### src/rtl/nn_pkg.sv
// Shared definitions for the nn feature buffers and pooling sequencer:
// layer codes, data width, sequencer states and per-layer pooled geometry.
package nn_pkg;

    localparam int DATSIZE = 22;
    localparam int CNTW    = 6;

    localparam logic [3:0] LAYER_POOL1 = 4'b0011;
    localparam logic [3:0] LAYER_POOL2 = 4'b0101;
    localparam logic [3:0] LAYER_POOL3 = 4'b0111;

    typedef enum logic [2:0] {
        IDLE,
        RD_UP,
        RD_DN,
        EMIT,
        HOLD,
        DONE
    } pool_state_e;

    // Last valid index of each pooled dimension (size minus one).
    typedef struct packed {
        logic [CNTW-1:0] y_last;
        logic [CNTW-1:0] x_last;
        logic [CNTW-1:0] c_last;
    } pool_geom_t;

    function automatic logic layer_is_pool(input logic [3:0] code);
        return (code == LAYER_POOL1) || (code == LAYER_POOL2) || (code == LAYER_POOL3);
    endfunction

    function automatic pool_geom_t pool_geom(input logic [3:0] code);
        pool_geom_t g;
        g = '0;
        case (code)
            LAYER_POOL1: begin
                g.y_last = 6'd15;
                g.x_last = 6'd15;
                g.c_last = 6'd15;
            end
            LAYER_POOL2: begin
                g.y_last = 6'd7;
                g.x_last = 6'd7;
                g.c_last = 6'd31;
            end
            LAYER_POOL3: begin
                g.y_last = 6'd3;
                g.x_last = 6'd3;
                g.c_last = 6'd63;
            end
            default: g = '0;
        endcase
        return g;
    endfunction

endpackage

### src/rtl/pool_seq_max4.sv
// Two-stage signed max over a 2x2 window: the up-row pair max is held
// after the up read, and the final max is registered after the down read.
module pool_seq_max4
    import nn_pkg::*;
(
    input  logic                      clk,
    input  logic                      rst,
    input  logic                      up_vld,
    input  logic                      dn_vld,
    input  logic [2*DATSIZE-1:0]      rd_data,
    output logic signed [DATSIZE-1:0] max_out
);

    logic signed [DATSIZE-1:0] lo_val;
    logic signed [DATSIZE-1:0] hi_val;
    logic signed [DATSIZE-1:0] pair_max;
    logic signed [DATSIZE-1:0] pair_q;
    logic signed [DATSIZE-1:0] pair_d;
    logic signed [DATSIZE-1:0] res_q;
    logic signed [DATSIZE-1:0] res_d;

    // Max of the two columns currently on the read bus.
    always_comb begin
        lo_val   = $signed(rd_data[DATSIZE-1:0]);
        hi_val   = $signed(rd_data[2*DATSIZE-1:DATSIZE]);
        pair_max = (hi_val > lo_val) ? hi_val : lo_val;
    end

    // Capture the up pair, then fold the down pair into the held result.
    always_comb begin
        pair_d = pair_q;
        res_d  = res_q;
        if (up_vld) begin
            pair_d = pair_max;
        end
        if (dn_vld) begin
            res_d = (pair_max > pair_q) ? pair_max : pair_q;
        end
    end

    // Stage registers.
    always_ff @(posedge clk) begin
        if (rst) begin
            pair_q <= '0;
            res_q  <= '0;
        end else begin
            pair_q <= pair_d;
            res_q  <= res_d;
        end
    end

    assign max_out = res_q;

endmodule

### src/rtl/pool_seq.sv
// 2x2 max-pooling sequencer: walks the pooled output volume (c, y, x),
// issues up/down row reads, and writes results (POOL1/POOL2) or streams
// them through a valid/ready handshake (POOL3).
module pool_seq
    import nn_pkg::*;
(
    input  logic                      clk,
    input  logic                      rst,
    input  logic                      start,
    input  logic [3:0]                layer,
    output logic                      rd_en,
    output logic [5:0]                rd_y,
    output logic [5:0]                rd_x,
    output logic [5:0]                rd_c,
    output logic                      rd_updown,
    input  logic [2*DATSIZE-1:0]      rd_data,
    output logic                      wr_en,
    output logic [4:0]                wr_y,
    output logic [4:0]                wr_x,
    output logic [4:0]                wr_c,
    output logic signed [DATSIZE-1:0] wr_data,
    output logic                      out_valid,
    input  logic                      out_ready,
    output logic signed [DATSIZE-1:0] out_data,
    output logic                      busy,
    output logic                      done
);

    pool_state_e state_q;
    pool_state_e state_d;

    logic [3:0]      layer_q;
    logic [3:0]      layer_d;
    logic [CNTW-1:0] y_q;
    logic [CNTW-1:0] y_d;
    logic [CNTW-1:0] x_q;
    logic [CNTW-1:0] x_d;
    logic [CNTW-1:0] c_q;
    logic [CNTW-1:0] c_d;
    logic            last_q;
    logic            last_d;
    logic            done_q;
    logic            done_d;

    logic            up_vld_q;
    logic            up_vld_d;
    logic            dn_vld_q;
    logic            dn_vld_d;
    logic [4:0]      pa_y_q;
    logic [4:0]      pa_y_d;
    logic [4:0]      pa_x_q;
    logic [4:0]      pa_x_d;
    logic [4:0]      pa_c_q;
    logic [4:0]      pa_c_d;
    logic            wr_en_q;
    logic            wr_en_d;
    logic [4:0]      wr_y_q;
    logic [4:0]      wr_y_d;
    logic [4:0]      wr_x_q;
    logic [4:0]      wr_x_d;
    logic [4:0]      wr_c_q;
    logic [4:0]      wr_c_d;

    pool_geom_t                geom;
    logic                      is_pool3;
    logic                      at_last;
    logic                      reading;
    logic signed [DATSIZE-1:0] max_res;

    assign geom     = pool_geom(layer_q);
    assign is_pool3 = (layer_q == LAYER_POOL3);
    assign at_last  = (x_q == geom.x_last) && (y_q == geom.y_last) && (c_q == geom.c_last);
    assign reading  = (state_q == RD_UP) || (state_q == RD_DN);

    pool_seq_max4 u_max4 (
        .clk     (clk),
        .rst     (rst),
        .up_vld  (up_vld_q),
        .dn_vld  (dn_vld_q),
        .rd_data (rd_data),
        .max_out (max_res)
    );

    // Sequencer: read pairs back to back for POOL1/POOL2, one window at a
    // time with a handshake hold for POOL3, then a single done pulse.
    always_comb begin
        state_d = state_q;
        layer_d = layer_q;
        y_d     = y_q;
        x_d     = x_q;
        c_d     = c_q;
        last_d  = last_q;
        done_d  = 1'b0;
        pa_y_d  = pa_y_q;
        pa_x_d  = pa_x_q;
        pa_c_d  = pa_c_q;
        case (state_q)
            IDLE: begin
                if (start) begin
                    if (layer_is_pool(layer)) begin
                        state_d = RD_UP;
                        layer_d = layer;
                        y_d     = '0;
                        x_d     = '0;
                        c_d     = '0;
                        last_d  = 1'b0;
                    end else begin
                        done_d = 1'b1;
                    end
                end
            end
            RD_UP: begin
                state_d = RD_DN;
            end
            RD_DN: begin
                pa_y_d = y_q[4:0];
                pa_x_d = x_q[4:0];
                pa_c_d = c_q[4:0];
                last_d = at_last;
                if (x_q == geom.x_last) begin
                    x_d = '0;
                    if (y_q == geom.y_last) begin
                        y_d = '0;
                        c_d = (c_q == geom.c_last) ? '0 : c_q + 6'd1;
                    end else begin
                        y_d = y_q + 6'd1;
                    end
                end else begin
                    x_d = x_q + 6'd1;
                end
                state_d = (at_last || is_pool3) ? EMIT : RD_UP;
            end
            EMIT: begin
                state_d = is_pool3 ? HOLD : DONE;
            end
            HOLD: begin
                if (out_ready) begin
                    if (last_q) begin
                        state_d = IDLE;
                        done_d  = 1'b1;
                    end else begin
                        state_d = RD_UP;
                    end
                end
            end
            DONE: begin
                state_d = IDLE;
                done_d  = 1'b1;
            end
            default: begin
                state_d = IDLE;
            end
        endcase
    end

    // Data-return pipeline: flag which row arrives next cycle and turn a
    // completed down read into a write two cycles after it was issued.
    always_comb begin
        up_vld_d = (state_q == RD_UP);
        dn_vld_d = (state_q == RD_DN);
        wr_en_d  = dn_vld_q && !is_pool3;
        wr_y_d   = wr_en_d ? pa_y_q : 5'd0;
        wr_x_d   = wr_en_d ? pa_x_q : 5'd0;
        wr_c_d   = wr_en_d ? pa_c_q : 5'd0;
    end

    // State, counters and pipeline registers.
    always_ff @(posedge clk) begin
        if (rst) begin
            state_q  <= IDLE;
            layer_q  <= '0;
            y_q      <= '0;
            x_q      <= '0;
            c_q      <= '0;
            last_q   <= 1'b0;
            done_q   <= 1'b0;
            up_vld_q <= 1'b0;
            dn_vld_q <= 1'b0;
            pa_y_q   <= '0;
            pa_x_q   <= '0;
            pa_c_q   <= '0;
            wr_en_q  <= 1'b0;
            wr_y_q   <= '0;
            wr_x_q   <= '0;
            wr_c_q   <= '0;
        end else begin
            state_q  <= state_d;
            layer_q  <= layer_d;
            y_q      <= y_d;
            x_q      <= x_d;
            c_q      <= c_d;
            last_q   <= last_d;
            done_q   <= done_d;
            up_vld_q <= up_vld_d;
            dn_vld_q <= dn_vld_d;
            pa_y_q   <= pa_y_d;
            pa_x_q   <= pa_x_d;
            pa_c_q   <= pa_c_d;
            wr_en_q  <= wr_en_d;
            wr_y_q   <= wr_y_d;
            wr_x_q   <= wr_x_d;
            wr_c_q   <= wr_c_d;
        end
    end

    assign rd_en     = reading;
    assign rd_updown = (state_q == RD_DN);
    assign rd_y      = reading ? y_q : 6'd0;
    assign rd_x      = reading ? x_q : 6'd0;
    assign rd_c      = reading ? c_q : 6'd0;
    assign wr_en     = wr_en_q;
    assign wr_y      = wr_y_q;
    assign wr_x      = wr_x_q;
    assign wr_c      = wr_c_q;
    assign wr_data   = wr_en_q ? max_res : '0;
    assign out_valid = (state_q == HOLD);
    assign out_data  = (state_q == HOLD) ? max_res : '0;
    assign busy      = (state_q != IDLE);
    assign done      = done_q;

endmodule
### config.mk
export PLATFORM = asap7
export DESIGN_NAME = pool_seq
export DESIGN_NICKNAME = d
export VERILOG_FILES = /design/src/rtl/nn_pkg.sv /design/src/rtl/pool_seq_max4.sv /design/src/rtl/pool_seq.sv
export SDC_FILE = /design/constraint.sdc
export NUM_CORES = 1
export LEC_CHECK = 0
export ABC_AREA = 1
export CORE_MARGIN = 1.2
export CORE_UTILIZATION = 55
export CORNER = TC
export CTS_CLUSTER_DIAMETER = 8
export DETAILED_ROUTE_END_ITERATION = 8
export DONT_BUFFER_PORTS = 1
export MAX_ROUTING_LAYER = M5
export PLACE_DENSITY = 0.79
export SKIP_LAST_GASP = 1
export SYNTH_ARGS = -nofsm -noshare
export SYNTH_HDL_FRONTEND = slang
export SYNTH_SLANG_ARGS = --single-unit
### constraint.sdc
# times in ps, capacitances in fF
create_clock -name clk -period 880 [get_ports clk]
set_clock_uncertainty 20 [all_clocks]
set_input_delay 176 -clock clk [delete_from_list [all_inputs] [get_ports clk]]
set_output_delay 176 -clock clk [all_outputs]
set_load 2 [all_outputs]
; After elaboration in Yosys (flattened, before gate mapping)
; Cells that the tools add are included.
; Widths: inputs -> output; s select.
[word_totals]
regBits = 104
latchBits = 0
ram_bits = 0
rom_bits = 0
in_bits = 52
output_inout_bits = 83
memories = 0
[classes]
n_addsub = 3
n_mul = 0
div_mod_pow = 0
magnitude_cmp = 2
eq_ne = 19
shift = 0
n_mux = 34
n_bitwise = 1
n_reduce_logical = 17
[ops]
columns = op, n
row1 = $mux 22, 4
row2 = $mux 6, 11
row3 = $pmux 16 s3, 1
row4 = $gt 22x22->1, 2
row5 = $pmux 6 s2, 3
row6 = $add 6x1->6 const B, 3
row7 = $eq 6x6->1, 3
row8 = $eq 4x3->1 const B, 4
row9 = $pmux 3 s5, 1
row10 = $mux 3, 3
row11 = $reduce_and 3->1, 3
row12 = $eq 4x2->1 const B, 2
row13 = $mux 1, 8
row14 = $eq 3x2->1 const B, 2
row15 = $eq 3x3->1 const B, 2
row16 = $ne 2x1->1 const B, 3
row17 = $reduce_and 5->1, 1
row18 = $logic_or 1x1->1, 4
row19 = $ne 2x2->1 const B, 2
row20 = $reduce_and 4->1, 1
row21 = $eq 3x1->1 const B, 1
row22 = $logic_and 1x1->1, 3
row23 = $logic_not 3->1, 1
row24 = $pmux 1 s3, 1
row25 = other kinds (7), 7

; Longest topological paths before layout
; Gate-level depths: netlist of the first run.
[depth]
ltp_word = 8
ltp_mapped = 23
depth_no_buf = 21

; Hierarchy
; A second synthesis of the first run with hierarchy kept.
[hier_totals]
cells_unflattened = 1119
area_unflattened_um2 = 123.901
[by_module_without_submodules]
columns = mod, n_inst, cells_per_inst, area_per_inst_um2, seq_area_each_um2
row1 = pool_seq_max4, 1, 685, 72.915, 12.830
row2 = pool_seq, 1, 434, 50.986, 17.496

; Worst setup path after synthesis of the first run
; OpenSTA, ideal clock, no wires.
[synth_path]
kind = input -> register
from = in rd_data[41]
to = reg u_max4.res_q[0] (netlist: u_max4.max_out[0])
arrival_ps = 620.1
required_ps = 839.3
setup_slack_ps = 219.2
cell_stages = 22
path_buffers = 3
path_cell_list = BUFx6f XOR2x2 NOR2x1 NAND2x1 NOR2x1 NAND2x1 OAI21x1 OAI21x1 BUFx6f NAND2x1 AOI21x1 NOR2x1 NAND2x1 NOR2x2 NAND3x2 NOR2x2 NAND2x2 INVx2 OAI21x1 BUFx6f AOI21x1 AOI21x1
[synth_between]
elab_chain_len = 4
[synth_rtl]
columns = element, line
row1 = "start, declared", pool_seq.sv:16  ; input logic [2*DATSIZE-1:0] rd_data,
row2 = $gt 22x22->1, pool_seq_max4.sv:26  ; pair_max = (hi_val > lo_val) ? hi_val : lo_val;
row3 = $mux 22 *, pool_seq_max4.sv:26
row4 = $gt 22x22->1, pool_seq_max4.sv:37  ; res_d = (pair_max > pair_q) ? pair_max : pair_q;
row5 = $mux 22 *, pool_seq_max4.sv:37
row6 = "end signal, assigned", pool_seq_max4.sv:48  ; res_q <= res_d;
row7 = "end, declared", pool_seq_max4.sv:19  ; logic signed [DATSIZE-1:0] res_q;
; Mark *: on every way between the ends. The rest lies on a longest branch, timed or not.
; A chain may end at the register's enable or synchronous reset.

; Worst setup path in the final report of the first run
[layout_path]
from = in rd_data[27]
to = reg u_max4.res_q[11] (netlist: u_max4.max_out[11])
; Same word-level chain as after synthesis.

==> impl_metrics.yaml, run 1 <==
power_and_ir_drop:
  worst_ir_drop_vdd_v: 0.00126
  leakage_nw: 100
  power.density_nw_per_um2: 2910
layout:
  fillCellCount: 1117
  finish.utilization: 0.572
  area_growth_syn_to_fin_pct: 2.18
  num_antenna_cells: 0
  ff_latch_area_sq_um: 30.3
  drive_gt1_frac: 0.239
  fin_nets: 1070
  multi_input_comb_area_sq_um: 73.2
global_route:
  grt_start_max_net_pins: 74
  globalRouteOverflowTotal: 0
  vias_in_the_first_global_route: 7192
  global_route_wire_length_before_repair_um: 3470
  grt_use_total: 0.120
detailed_routing:
  routed_via_density: 6.85
  first_pass_iters: 2
  route.antenna.remaining_nets: 0
  route.m4.wl_um: 184
  route.detailed.wl_per_inst_um: 1.88
  route.m3.wl_um: 974
  routedLengthm2_um: 896
  totalWireLength_um: 2130
  remaining_drc_errors: 0
  drt_iter0_drc: 145
  dr_total_vias: 7738
logic_synthesis:
  syn_avg_cell_area_sq_um: 0.111
  count_of_mapped_cells_out_of_synthesis: 1044
  yosys.cell_types.count: 34
  synth-async-reset-ratio: 0
  synth_top_cells_by_area: "DFFHQNx1, NAND2x1, NOR2x1, AOI21x1, OA21x2"
  yosys.area.top_type_share: 0.262
  synth.yosys.warnings: 1
  yosys_register_bits: 104
  synth-seq-area-share: 0.262
  synthFlopType: "DFFHQNx1"
  synth.largest_area_cell: "DFFHQNx1"
  syn_area_sq_um: 116
  postSynthNetCount: 1096
cts:
  ctsLongestPathBuffers: 2
  htree_num_levels: 3
  cts.repair.resized: 0
  numClockSinks: 104
  cts-buffers-inserted: 9
  post_cts_setup_repair_buffer_count: 0
  cts_tree: "built"
  worst_setup_hold_path_clk_slew_ps: 28
  ctsRootBufferMaster: "BUFx4"
  cts_hold_buffers: 0
  clkLatencyLatePin_ps: 68
placed_design:
  routabilityCongestion: 0.607
  setup_slack_at_placement_ps: 162
  buffer_ports.inserted: 0
  dp.final_hpwl_um: 1680
setup_path:
  path_class: "input pin to flip-flop"
  crit_path_max_fanout: 29
  timing.critical_path.to_type: "flip-flop"
  reg2reg_slack_ps: 405
  critPathRequiredTime_ps: 913
  setup.worst_path.start_class: "input pin"
  critical_path_arrival_ps: 684
sta:
  maxSlewViolCount: 0
  setup_repair_after_global_routing_missed_its_margin: "false"
  finalHoldViolations: 0
  fin_crit_sh: 0.740
  layout_min_cycle_time_ps: 651
  timing.final.ws_setup_ps: 229
  max_clock_freq_mhz: 1540
  tns_ps: 0
  timing_worst_slew_pin_value_ps: 250
  worst_slew_margin_rel: 0.220
  number_of_endpoints_failing_setup_at_the_final_stage: 0
floorplanning:
  initial_core_util: 0.560
  dieWidth_um: 16.9
  floorplan.rows: 53
  fp.coreArea_sq_um: 206
  design.die.area_sq_um: 285
  die_h_um: 16.9
  io_pins: 135
worst_hold_path:
  worstHoldPathType: "flip-flop to flip-flop"
flow_run:
  max-cap-violations: 0
run_status:
  run_status: "complete, no violations"
## sequential cells by signal, summed over array words and instances (netlist names), 3 cells and up
signal	flops
state_q	3
pa_c_q	5
y_q	6
layer_q	4
x_q	6
u_max4.pair_q	22
c_q	6
wr_x	5
pa_x_q	5
u_max4.max_out	22
pa_y_q	5
wr_c	5
wr_y	5
## where the power goes
part / total [W] / internal (W) / switching, W
logic: 0.0000916 / 0.0000359 / 0.0000557
registers: 0.000146 / 0.000143 / 0.00000316
clock network: 0.000105 / 0.0000580 / 0.0000474
total: 0.000343 / 0.000237 / 0.000106
## layer usage
| metal | part of all wire | vias up | GRT usage |
|---|---|---|---|
| M7 | 0 | - | - |
| M6 | 0 | 0 | - |
| M5 | 0.034 | 0 | 0.0194 |
| M4 | 0.087 | 87 | 0.0309 |
| M3 | 0.46 | 370 | 0.177 |
| M2 | 0.42 | 4107 | 0.220 |
| M1 | - | 3174 | - |
## cells by family after synthesis
logic type	share of synthesized area
buffers and inverters	0.104
AOI/OAI and AO/OA	0.238
xor gates and xnor gates	0.0820
adders and majority gates	0.00795
and+or+nand+nor	0.305
DFF	0.262
## critical path, cell delays in order
cell,delay [ps]
XNOR2x2,33
NAND2x1,23
OR2x2,30
NOR2x1,15
INVx1,14
OAI21x1,11
AOI21x1,13
BUFx3,55
NAND2x1,28
AOI21x1,24
NOR2x1,22
NAND2x1,22
INVx1,19
AND2x2,26
NAND2x1,16
NOR2x2,19
NAND2x2,16
INVx2,9
OAI21x1,11
BUFx3,49
AOI21x1,20
AOI21x1,15
## synth_stat cells (2+ instances only)
library cell  instances
AND2x2               43
AND3x1               19
AND5x1                4
AO21x1               27
AO32x1                2
AOI21x1              98
BUFx2                33
BUFx3                 3
BUFx6f                7
DFFHQNx1            104
INVx1               186
INVx2                 2
MAJx2                 7
NAND2x1             164
NAND2x2               5
NAND3x1               2
NOR2x1              133
NOR2x2                3
NOR3x1                3
OA211x2              13
OA21x2               82
OAI21x1              27
OR2x2                 5
OR3x1                 6
XNOR2x2              22
XOR2x2               36
## layout by cell type, fill, tap and decap left out, drive strengths merged
master / count
AOI21: 98
XOR2: 36
OR2: 5
AOI22: 1
AND3: 19
OA22: 1
OR3: 6
NOR2: 136
AO21: 27
AND2: 43
OR4: 1
DFFHQN: 104
AO32: 2
NAND3: 3
OA21: 82
OA211: 13
XNOR2: 23
BUF: 22
OAI22: 1
NOR3: 3
MAJ: 7
AND5: 4
AND4: 1
NAND2: 169
OAI21: 27
INV: 189
## path summary, 6_finish.rpt
check                  endpoint         from  depth (start not counted)
max          u_max4.max_out[11]  rd_data[27]                         22
min                     wr_x[4]    pa_x_q[4]                          1
max reg2reg              c_q[3]   layer_q[1]                         12
min reg2reg             wr_x[4]    pa_x_q[4]                          1
## through the flow
stage / area [sq um] / std cells / hold WS [ps] / total power, W
global placement: 115 / 1113 / 33.5 / 0.000243
finish: 118 / 1129 / 31.1 / 0.000343
detailed placement: 115 / 1113 / 34.4 / 0.000244
floorplan: 116 / 1044 / 32.2 / 0.000241
CTS: 118 / 1129 / 31.1 / 0.000345
global route: 118 / 1129 / 34.4 / 0.000354
## layout make-up
cell class	instances	area share
clock buffers	15	0.0215
clock inverters	1	0.000617
inverters	188	0.0700
multi-input cells	708	0.620
flip-flops and latches	104	0.257
well taps	106	0.0262
repair buffers	7	0.00519
Note: power is estimated with default switching activity, not from simulation.
==> inputs of run 2 (changes only) <==
--- a/config.mk
+++ b/config.mk
@@ -13,7 +13,7 @@
 export DETAILED_ROUTE_END_ITERATION = 8
 export DONT_BUFFER_PORTS = 1
 export MAX_ROUTING_LAYER = M5
-export PLACE_DENSITY = 0.79
+export PLACE_DENSITY = 0.82
 export SKIP_LAST_GASP = 1
 export SYNTH_ARGS = -nofsm -noshare
 export SYNTH_HDL_FRONTEND = slang
==> constraint.sdc (replaced) <==
# times in ps, capacitances in fF
create_clock -name clk -period 540 [get_ports clk]
set_clock_uncertainty 20 [all_clocks]
set_input_delay 108 -clock clk [delete_from_list [all_inputs] [get_ports clk]]
set_output_delay 108 -clock clk [all_outputs]
set_load 2 [all_outputs]
==> run 2 against run 1 <==
Via count grew 2.2%; flip-flop and latch count did not move; largest cell class unchanged; critical path depth unchanged; cell area up 5.4%; cell count up 5.9%; critical endpoint is now u_max4.max_out[7]; worst hold slack worse by 23 ps; die area unchanged.
==> impl_metrics.yaml, run 2 (synthesis gave the netlist of run 1 again) <==
setup_path:
  crit_path_max_fanout: 12
  cpMaxStageDelayCell: "BUFx3"
  crit_family: "simple AND/OR/NAND/NOR gates"
  critPathRequiredTime_ps: 573
  critical_path.most_common_cell: "NOR2x1"
  critical_path_arrival_ps: 550
  cp.buffers_inverters: 4
  setup.worst_path.start_class: "input pin"
  timing.critical_path.to_type: "flip-flop"
  delay_of_the_slowest_cell_on_the_worst_path_ps: 39
  path_cells: "XNOR2x2 > NAND2x2 > NOR2x1 > NAND2x1 > NOR2x1 > AOI21x1 > OAI21x1 > BUFx3 > NAND2x2 > NAND2x1 > NOR2x1 > NOR2x1 > NAND2x1 > INVx2 > NAND3x2 > NOR2x2 > NAND2x2 > INVx2 > OAI21x1 > BUFx6f > AOI21x1 > AOI21x1"
  path_class: "input pin to flip-flop"
floorplanning:
  fp.coreArea_sq_um: 206
  dieWidth_um: 16.9
  floorplan.rows: 53
  initial_core_util: 0.560
  die_h_um: 16.9
  design.die.area_sq_um: 285
  io_pins: 135
placed_design:
  routabilityCongestion: 0.619
  buffer_ports.inserted: 0
  placement.cell_area_sq_um: 122
  setup_slack_at_placement_ps: -44.7
  dp.final_hpwl_um: 1780
sta:
  finalHoldViolations: 0
  timing_worst_slew_pin_value_ps: 182
  max_clock_freq_mhz: 1940
  maxSlewViolCount: 0
  timing.final.ws_setup_ps: 23.4
  fin_crit_sh: 0.957
  number_of_endpoints_failing_setup_at_the_final_stage: 0
  worst_slew_margin_rel: 0.432
  setup_repair_after_global_routing_missed_its_margin: "false"
  layout_min_cycle_time_ps: 517
power_and_ir_drop:
  leakage_nw: 109
  power.density_nw_per_um2: 4510
  total_power_w: 0.000562
  worst_ir_drop_vdd_v: 0.00139
detailed_routing:
  route.detailed.wl_per_inst_um: 1.84
  totalWireLength_um: 2200
  route.antenna.remaining_nets: 0
  first_pass_iters: 4
  drt_iter0_drc: 143
  remaining_drc_errors: 0
  routed_via_density: 6.61
  dr_total_vias: 7911
layout:
  fillCellCount: 1085
  area_growth_syn_to_fin_pct: 7.69
  mostFrequentLayoutCells: "INVx1, NAND2x1, NOR2x1, DFFHQNx1, AOI21x1"
  finish.utilization: 0.603
  drive_gt1_frac: 0.292
  final_cell_area_sq_um: 124
  multi_input_comb_area_sq_um: 73.5
  mostFrequentLayoutCell: "INVx1"
  ff_latch_area_sq_um: 30.3
  num_antenna_cells: 0
  fin_nets: 1138
cts:
  post_cts_setup_repair_buffer_count: 0
  clkLatencyLatePin_ps: 68
  worst_setup_hold_path_clk_slew_ps: 31
  ctsLongestPathBuffers: 2
  htree_num_levels: 3
  ctsRootBufferMaster: "BUFx4"
  cts_tree: "built"
  cts_hold_buffers: 0
  cts-buffers-inserted: 9
  cts.repair.resized: 0
  numClockSinks: 104
global_route:
  vias_in_the_first_global_route: 7505
  global_route_wire_length_before_repair_um: 3560
  grt_use_total: 0.122
  globalRouteOverflowTotal: 0
  grt_start_max_net_pins: 50
run_status:
  run_status: "complete, no violations"
worst_hold_path:
  worstHoldPathType: "input pin to flip-flop"
flow_run:
  max-cap-violations: 0
[run 2: metrics by stage]
stage	TNS, ps	cells	hold WS, ps
4_1_cts	0	1196	6.61
5_1_grt	0	1196	4.46
3_5_place_dp	-900	1181	34.4
6_report	0	1196	8.44
2_1_floorplan	-978	1044	32.2
3_3_place_gp	-639	1181	33.1
[run 2: worst paths after layout]
path          startpoint                 to  slack [ps]  cells past startpoint
max reg2reg   layer_q[1]             c_q[2]          67                     12
max          rd_data[21]  u_max4.max_out[7]          23                     22
min reg2reg    pa_c_q[1]          pa_c_q[1]          34                      1
min                  rst         state_q[2]           8                      1
[run 2: report_power, final]
| group | internal, W | total, W | switching [W] |
|---|---|---|---|
| clock network | 0.0000695 | 0.000146 | 0.0000767 |
| logic | 0.0000801 | 0.000177 | 0.0000970 |
| registers | 0.000233 | 0.000238 | 0.00000513 |
[run 2: layer usage]
layer	wire, um	global-route usage
M2	877	0.217
M4	205	0.0329
M5	72	0.0174
M3	1050	0.189
M7	0	-
M6	0	-
[run 2: final cells by class]
type | instances | area share
Clock buffer | 13 | 0.0151
Inverter | 188 | 0.0667
Clock inverter | 2 | 0.00152
Tap cell | 106 | 0.0248
Sequential cell | 104 | 0.244
Multi-Input combinational cell | 708 | 0.591
Timing Repair Buffer | 75 | 0.0574
==> inputs of run 3 (changes only) <==
--- a/config.mk
+++ b/config.mk
@@ -6,7 +6,7 @@
 export NUM_CORES = 1
 export LEC_CHECK = 0
 export ABC_AREA = 1
-export CORE_MARGIN = 1.2
+export CORE_MARGIN = 0.75
 export CORE_UTILIZATION = 55
 export CORNER = TC
 export CTS_CLUSTER_DIAMETER = 8
==> run 3 against run 2 <==
Clock power decreased by 5%; core utilization decreased by 0.25 points; sequential power about the same; first-iteration DRC count decreased by 5.6%; wire length decreased by 4.8%; die area decreased by 10%; count of clock-buffer cells in the layout increased by 1; register-to-register slack about the same; sequential share of layout area about the same; setup slack got worse by 0.77 ps; highest routed layer unchanged.
==> impl_metrics.yaml, run 3 (synthesis gave the netlist of run 1 again) <==
setup_path:
  setup.worst_path.start_class: "input pin"
  timing.critical_path.to_type: "flip-flop"
  critical_path_arrival_ps: 550
  crit_path_max_fanout: 15
  path_cells: "XNOR2x2 > NAND2x2 > NOR2x1 > NAND2x1 > NOR2x1 > AOI21x1 > OAI21x1 > BUFx6f > NAND2x1 > NAND2x1 > XOR2x2 > NOR2x1 > AND2x2 > NAND2x1 > NOR2x2 > NAND2x2 > INVx2 > OAI21x1 > BUFx6f > NAND2x1 > AOI21x1"
  cpMaxStageDelayCell: "XOR2x2"
  path_class: "input pin to flip-flop"
  critPathRequiredTime_ps: 573
  critical_path.most_common_cell: "NAND2x1"
  delay_of_the_slowest_cell_on_the_worst_path_ps: 35
detailed_routing:
  remaining_drc_errors: 0
  dr_total_vias: 8023
  route.detailed.wl_per_inst_um: 1.75
  drt_iter0_drc: 135
  totalWireLength_um: 2100
  route.antenna.remaining_nets: 0
  first_pass_iters: 5
  routed_via_density: 6.70
floorplanning:
  io_pins: 135
  fp.coreArea_sq_um: 207
  dieWidth_um: 16.0
  die_h_um: 16.0
  floorplan.rows: 53
  design.die.area_sq_um: 256
  initial_core_util: 0.558
layout:
  area_growth_syn_to_fin_pct: 7.64
  num_antenna_cells: 0
  fillCellCount: 1130
  mostFrequentLayoutCell: "INVx1"
  fin_nets: 1139
  drive_gt1_frac: 0.293
  final_cell_area_sq_um: 124
  mostFrequentLayoutCells: "INVx1, NAND2x1, NOR2x1, DFFHQNx1, AOI21x1"
cts:
  cts_hold_buffers: 0
  clkLatencyLatePin_ps: 69
  post_cts_setup_repair_buffer_count: 0
  ctsLongestPathBuffers: 2
  cts-buffers-inserted: 9
  cts_tree: "built"
  cts.repair.resized: 0
  ctsRootBufferMaster: "BUFx4"
  htree_num_levels: 3
  worst_setup_hold_path_clk_slew_ps: 33
  numClockSinks: 104
power_and_ir_drop:
  worst_ir_drop_vdd_v: 0.00144
  total_power_w: 0.000553
  power.density_nw_per_um2: 4440
  leakage_nw: 109
global_route:
  grt_start_max_net_pins: 74
  vias_in_the_first_global_route: 7607
  global_route_wire_length_before_repair_um: 3510
  grt_use_total: 0.132
  globalRouteOverflowTotal: 0
sta:
  timing.final.ws_setup_ps: 22.6
  finalHoldViolations: 0
  timing_worst_slew_pin_value_ps: 261
  setup_repair_after_global_routing_missed_its_margin: "false"
  layout_min_cycle_time_ps: 517
  maxSlewViolCount: 0
  fin_crit_sh: 0.958
  finalHoldWorstSlack_ps: 7.12
  max_clock_freq_mhz: 1930
  worst_slew_margin_rel: 0.184
  number_of_endpoints_failing_setup_at_the_final_stage: 0
placed_design:
  buffer_ports.inserted: 0
  dp.final_hpwl_um: 1700
  setup_slack_at_placement_ps: -44.5
  routabilityCongestion: 0.596
  placement.cell_area_sq_um: 122
run_status:
  run_status: "complete, no violations"
flow_run:
  max-cap-violations: 0
worst_hold_path:
  worstHoldPathType: "input pin to flip-flop"
[run 3: cell types whose count changed in the layout (fill, tap and decap cells not counted)]
cell / before / now
INVx5: 0 / 2
INVx3: 1 / 0
INVx6: 1 / 0
BUFx2: 0 / 1
BUFx10: 2 / 3
BUFx24: 1 / 0
BUFx3: 65 / 66
[run 3: report_power, final]
part | leakage, nW | internal, W | switching, W
Clock | 2.46 | 0.0000609 | 0.0000767
Combinational | 83.5 | 0.0000801 | 0.0000966
Sequential | 22.8 | 0.000233 | 0.00000512
Total | 109 | 0.000374 | 0.000178
[run 3: metrics by stage]
stage / util / std cells / setup TNS, ps
floorplan: - / 1044 / -978
global placement: 0.591 / 1182 / -776
detailed placement: 0.591 / 1182 / -859
CTS: 0.601 / 1198 / 0
global route: 0.601 / 1198 / 0
finish: 0.601 / 1198 / 0
[run 3: final cells by class]
cell class / count / area (sq um) / area share
Tap cell: 106 / 3.09 / 0.0248
Sequential cell: 104 / 30.3 / 0.244
Clock buffer: 14 / 1.72 / 0.0138
Timing Repair Buffer: 76 / 7.23 / 0.0581
Clock inverter: 2 / 0.204 / 0.00164
Multi-Input combinational cell: 708 / 73.5 / 0.591
Inverter: 188 / 8.30 / 0.0667
[run 3: per-layer routing]
metal,track usage,wire length [um]
M4,0.0343,183
M6,-,0
M7,-,0
M3,0.199,999
M2,0.241,846
M5,0.0199,67
[run 3: worst max-delay path, delay by kind of cell]
family                    cells  cell delay (ps)
and+or+nand+nor              12              222
xor gates and xnor gates      2               69
AOI/OAI and AO/OA             4               68
buffers and inverters         3               67
[run 3: worst paths after layout]
kind	startpoint	endpoint	slack, ps	cells after the start
setup / recovery	rd_data[21]	u_max4.max_out[9]	23	21
hold / removal	rst	state_q[2]	7	1
setup reg to reg	layer_q[1]	c_q[3]	67	12
hold reg to reg	pa_x_q[4]	wr_x[4]	33	1
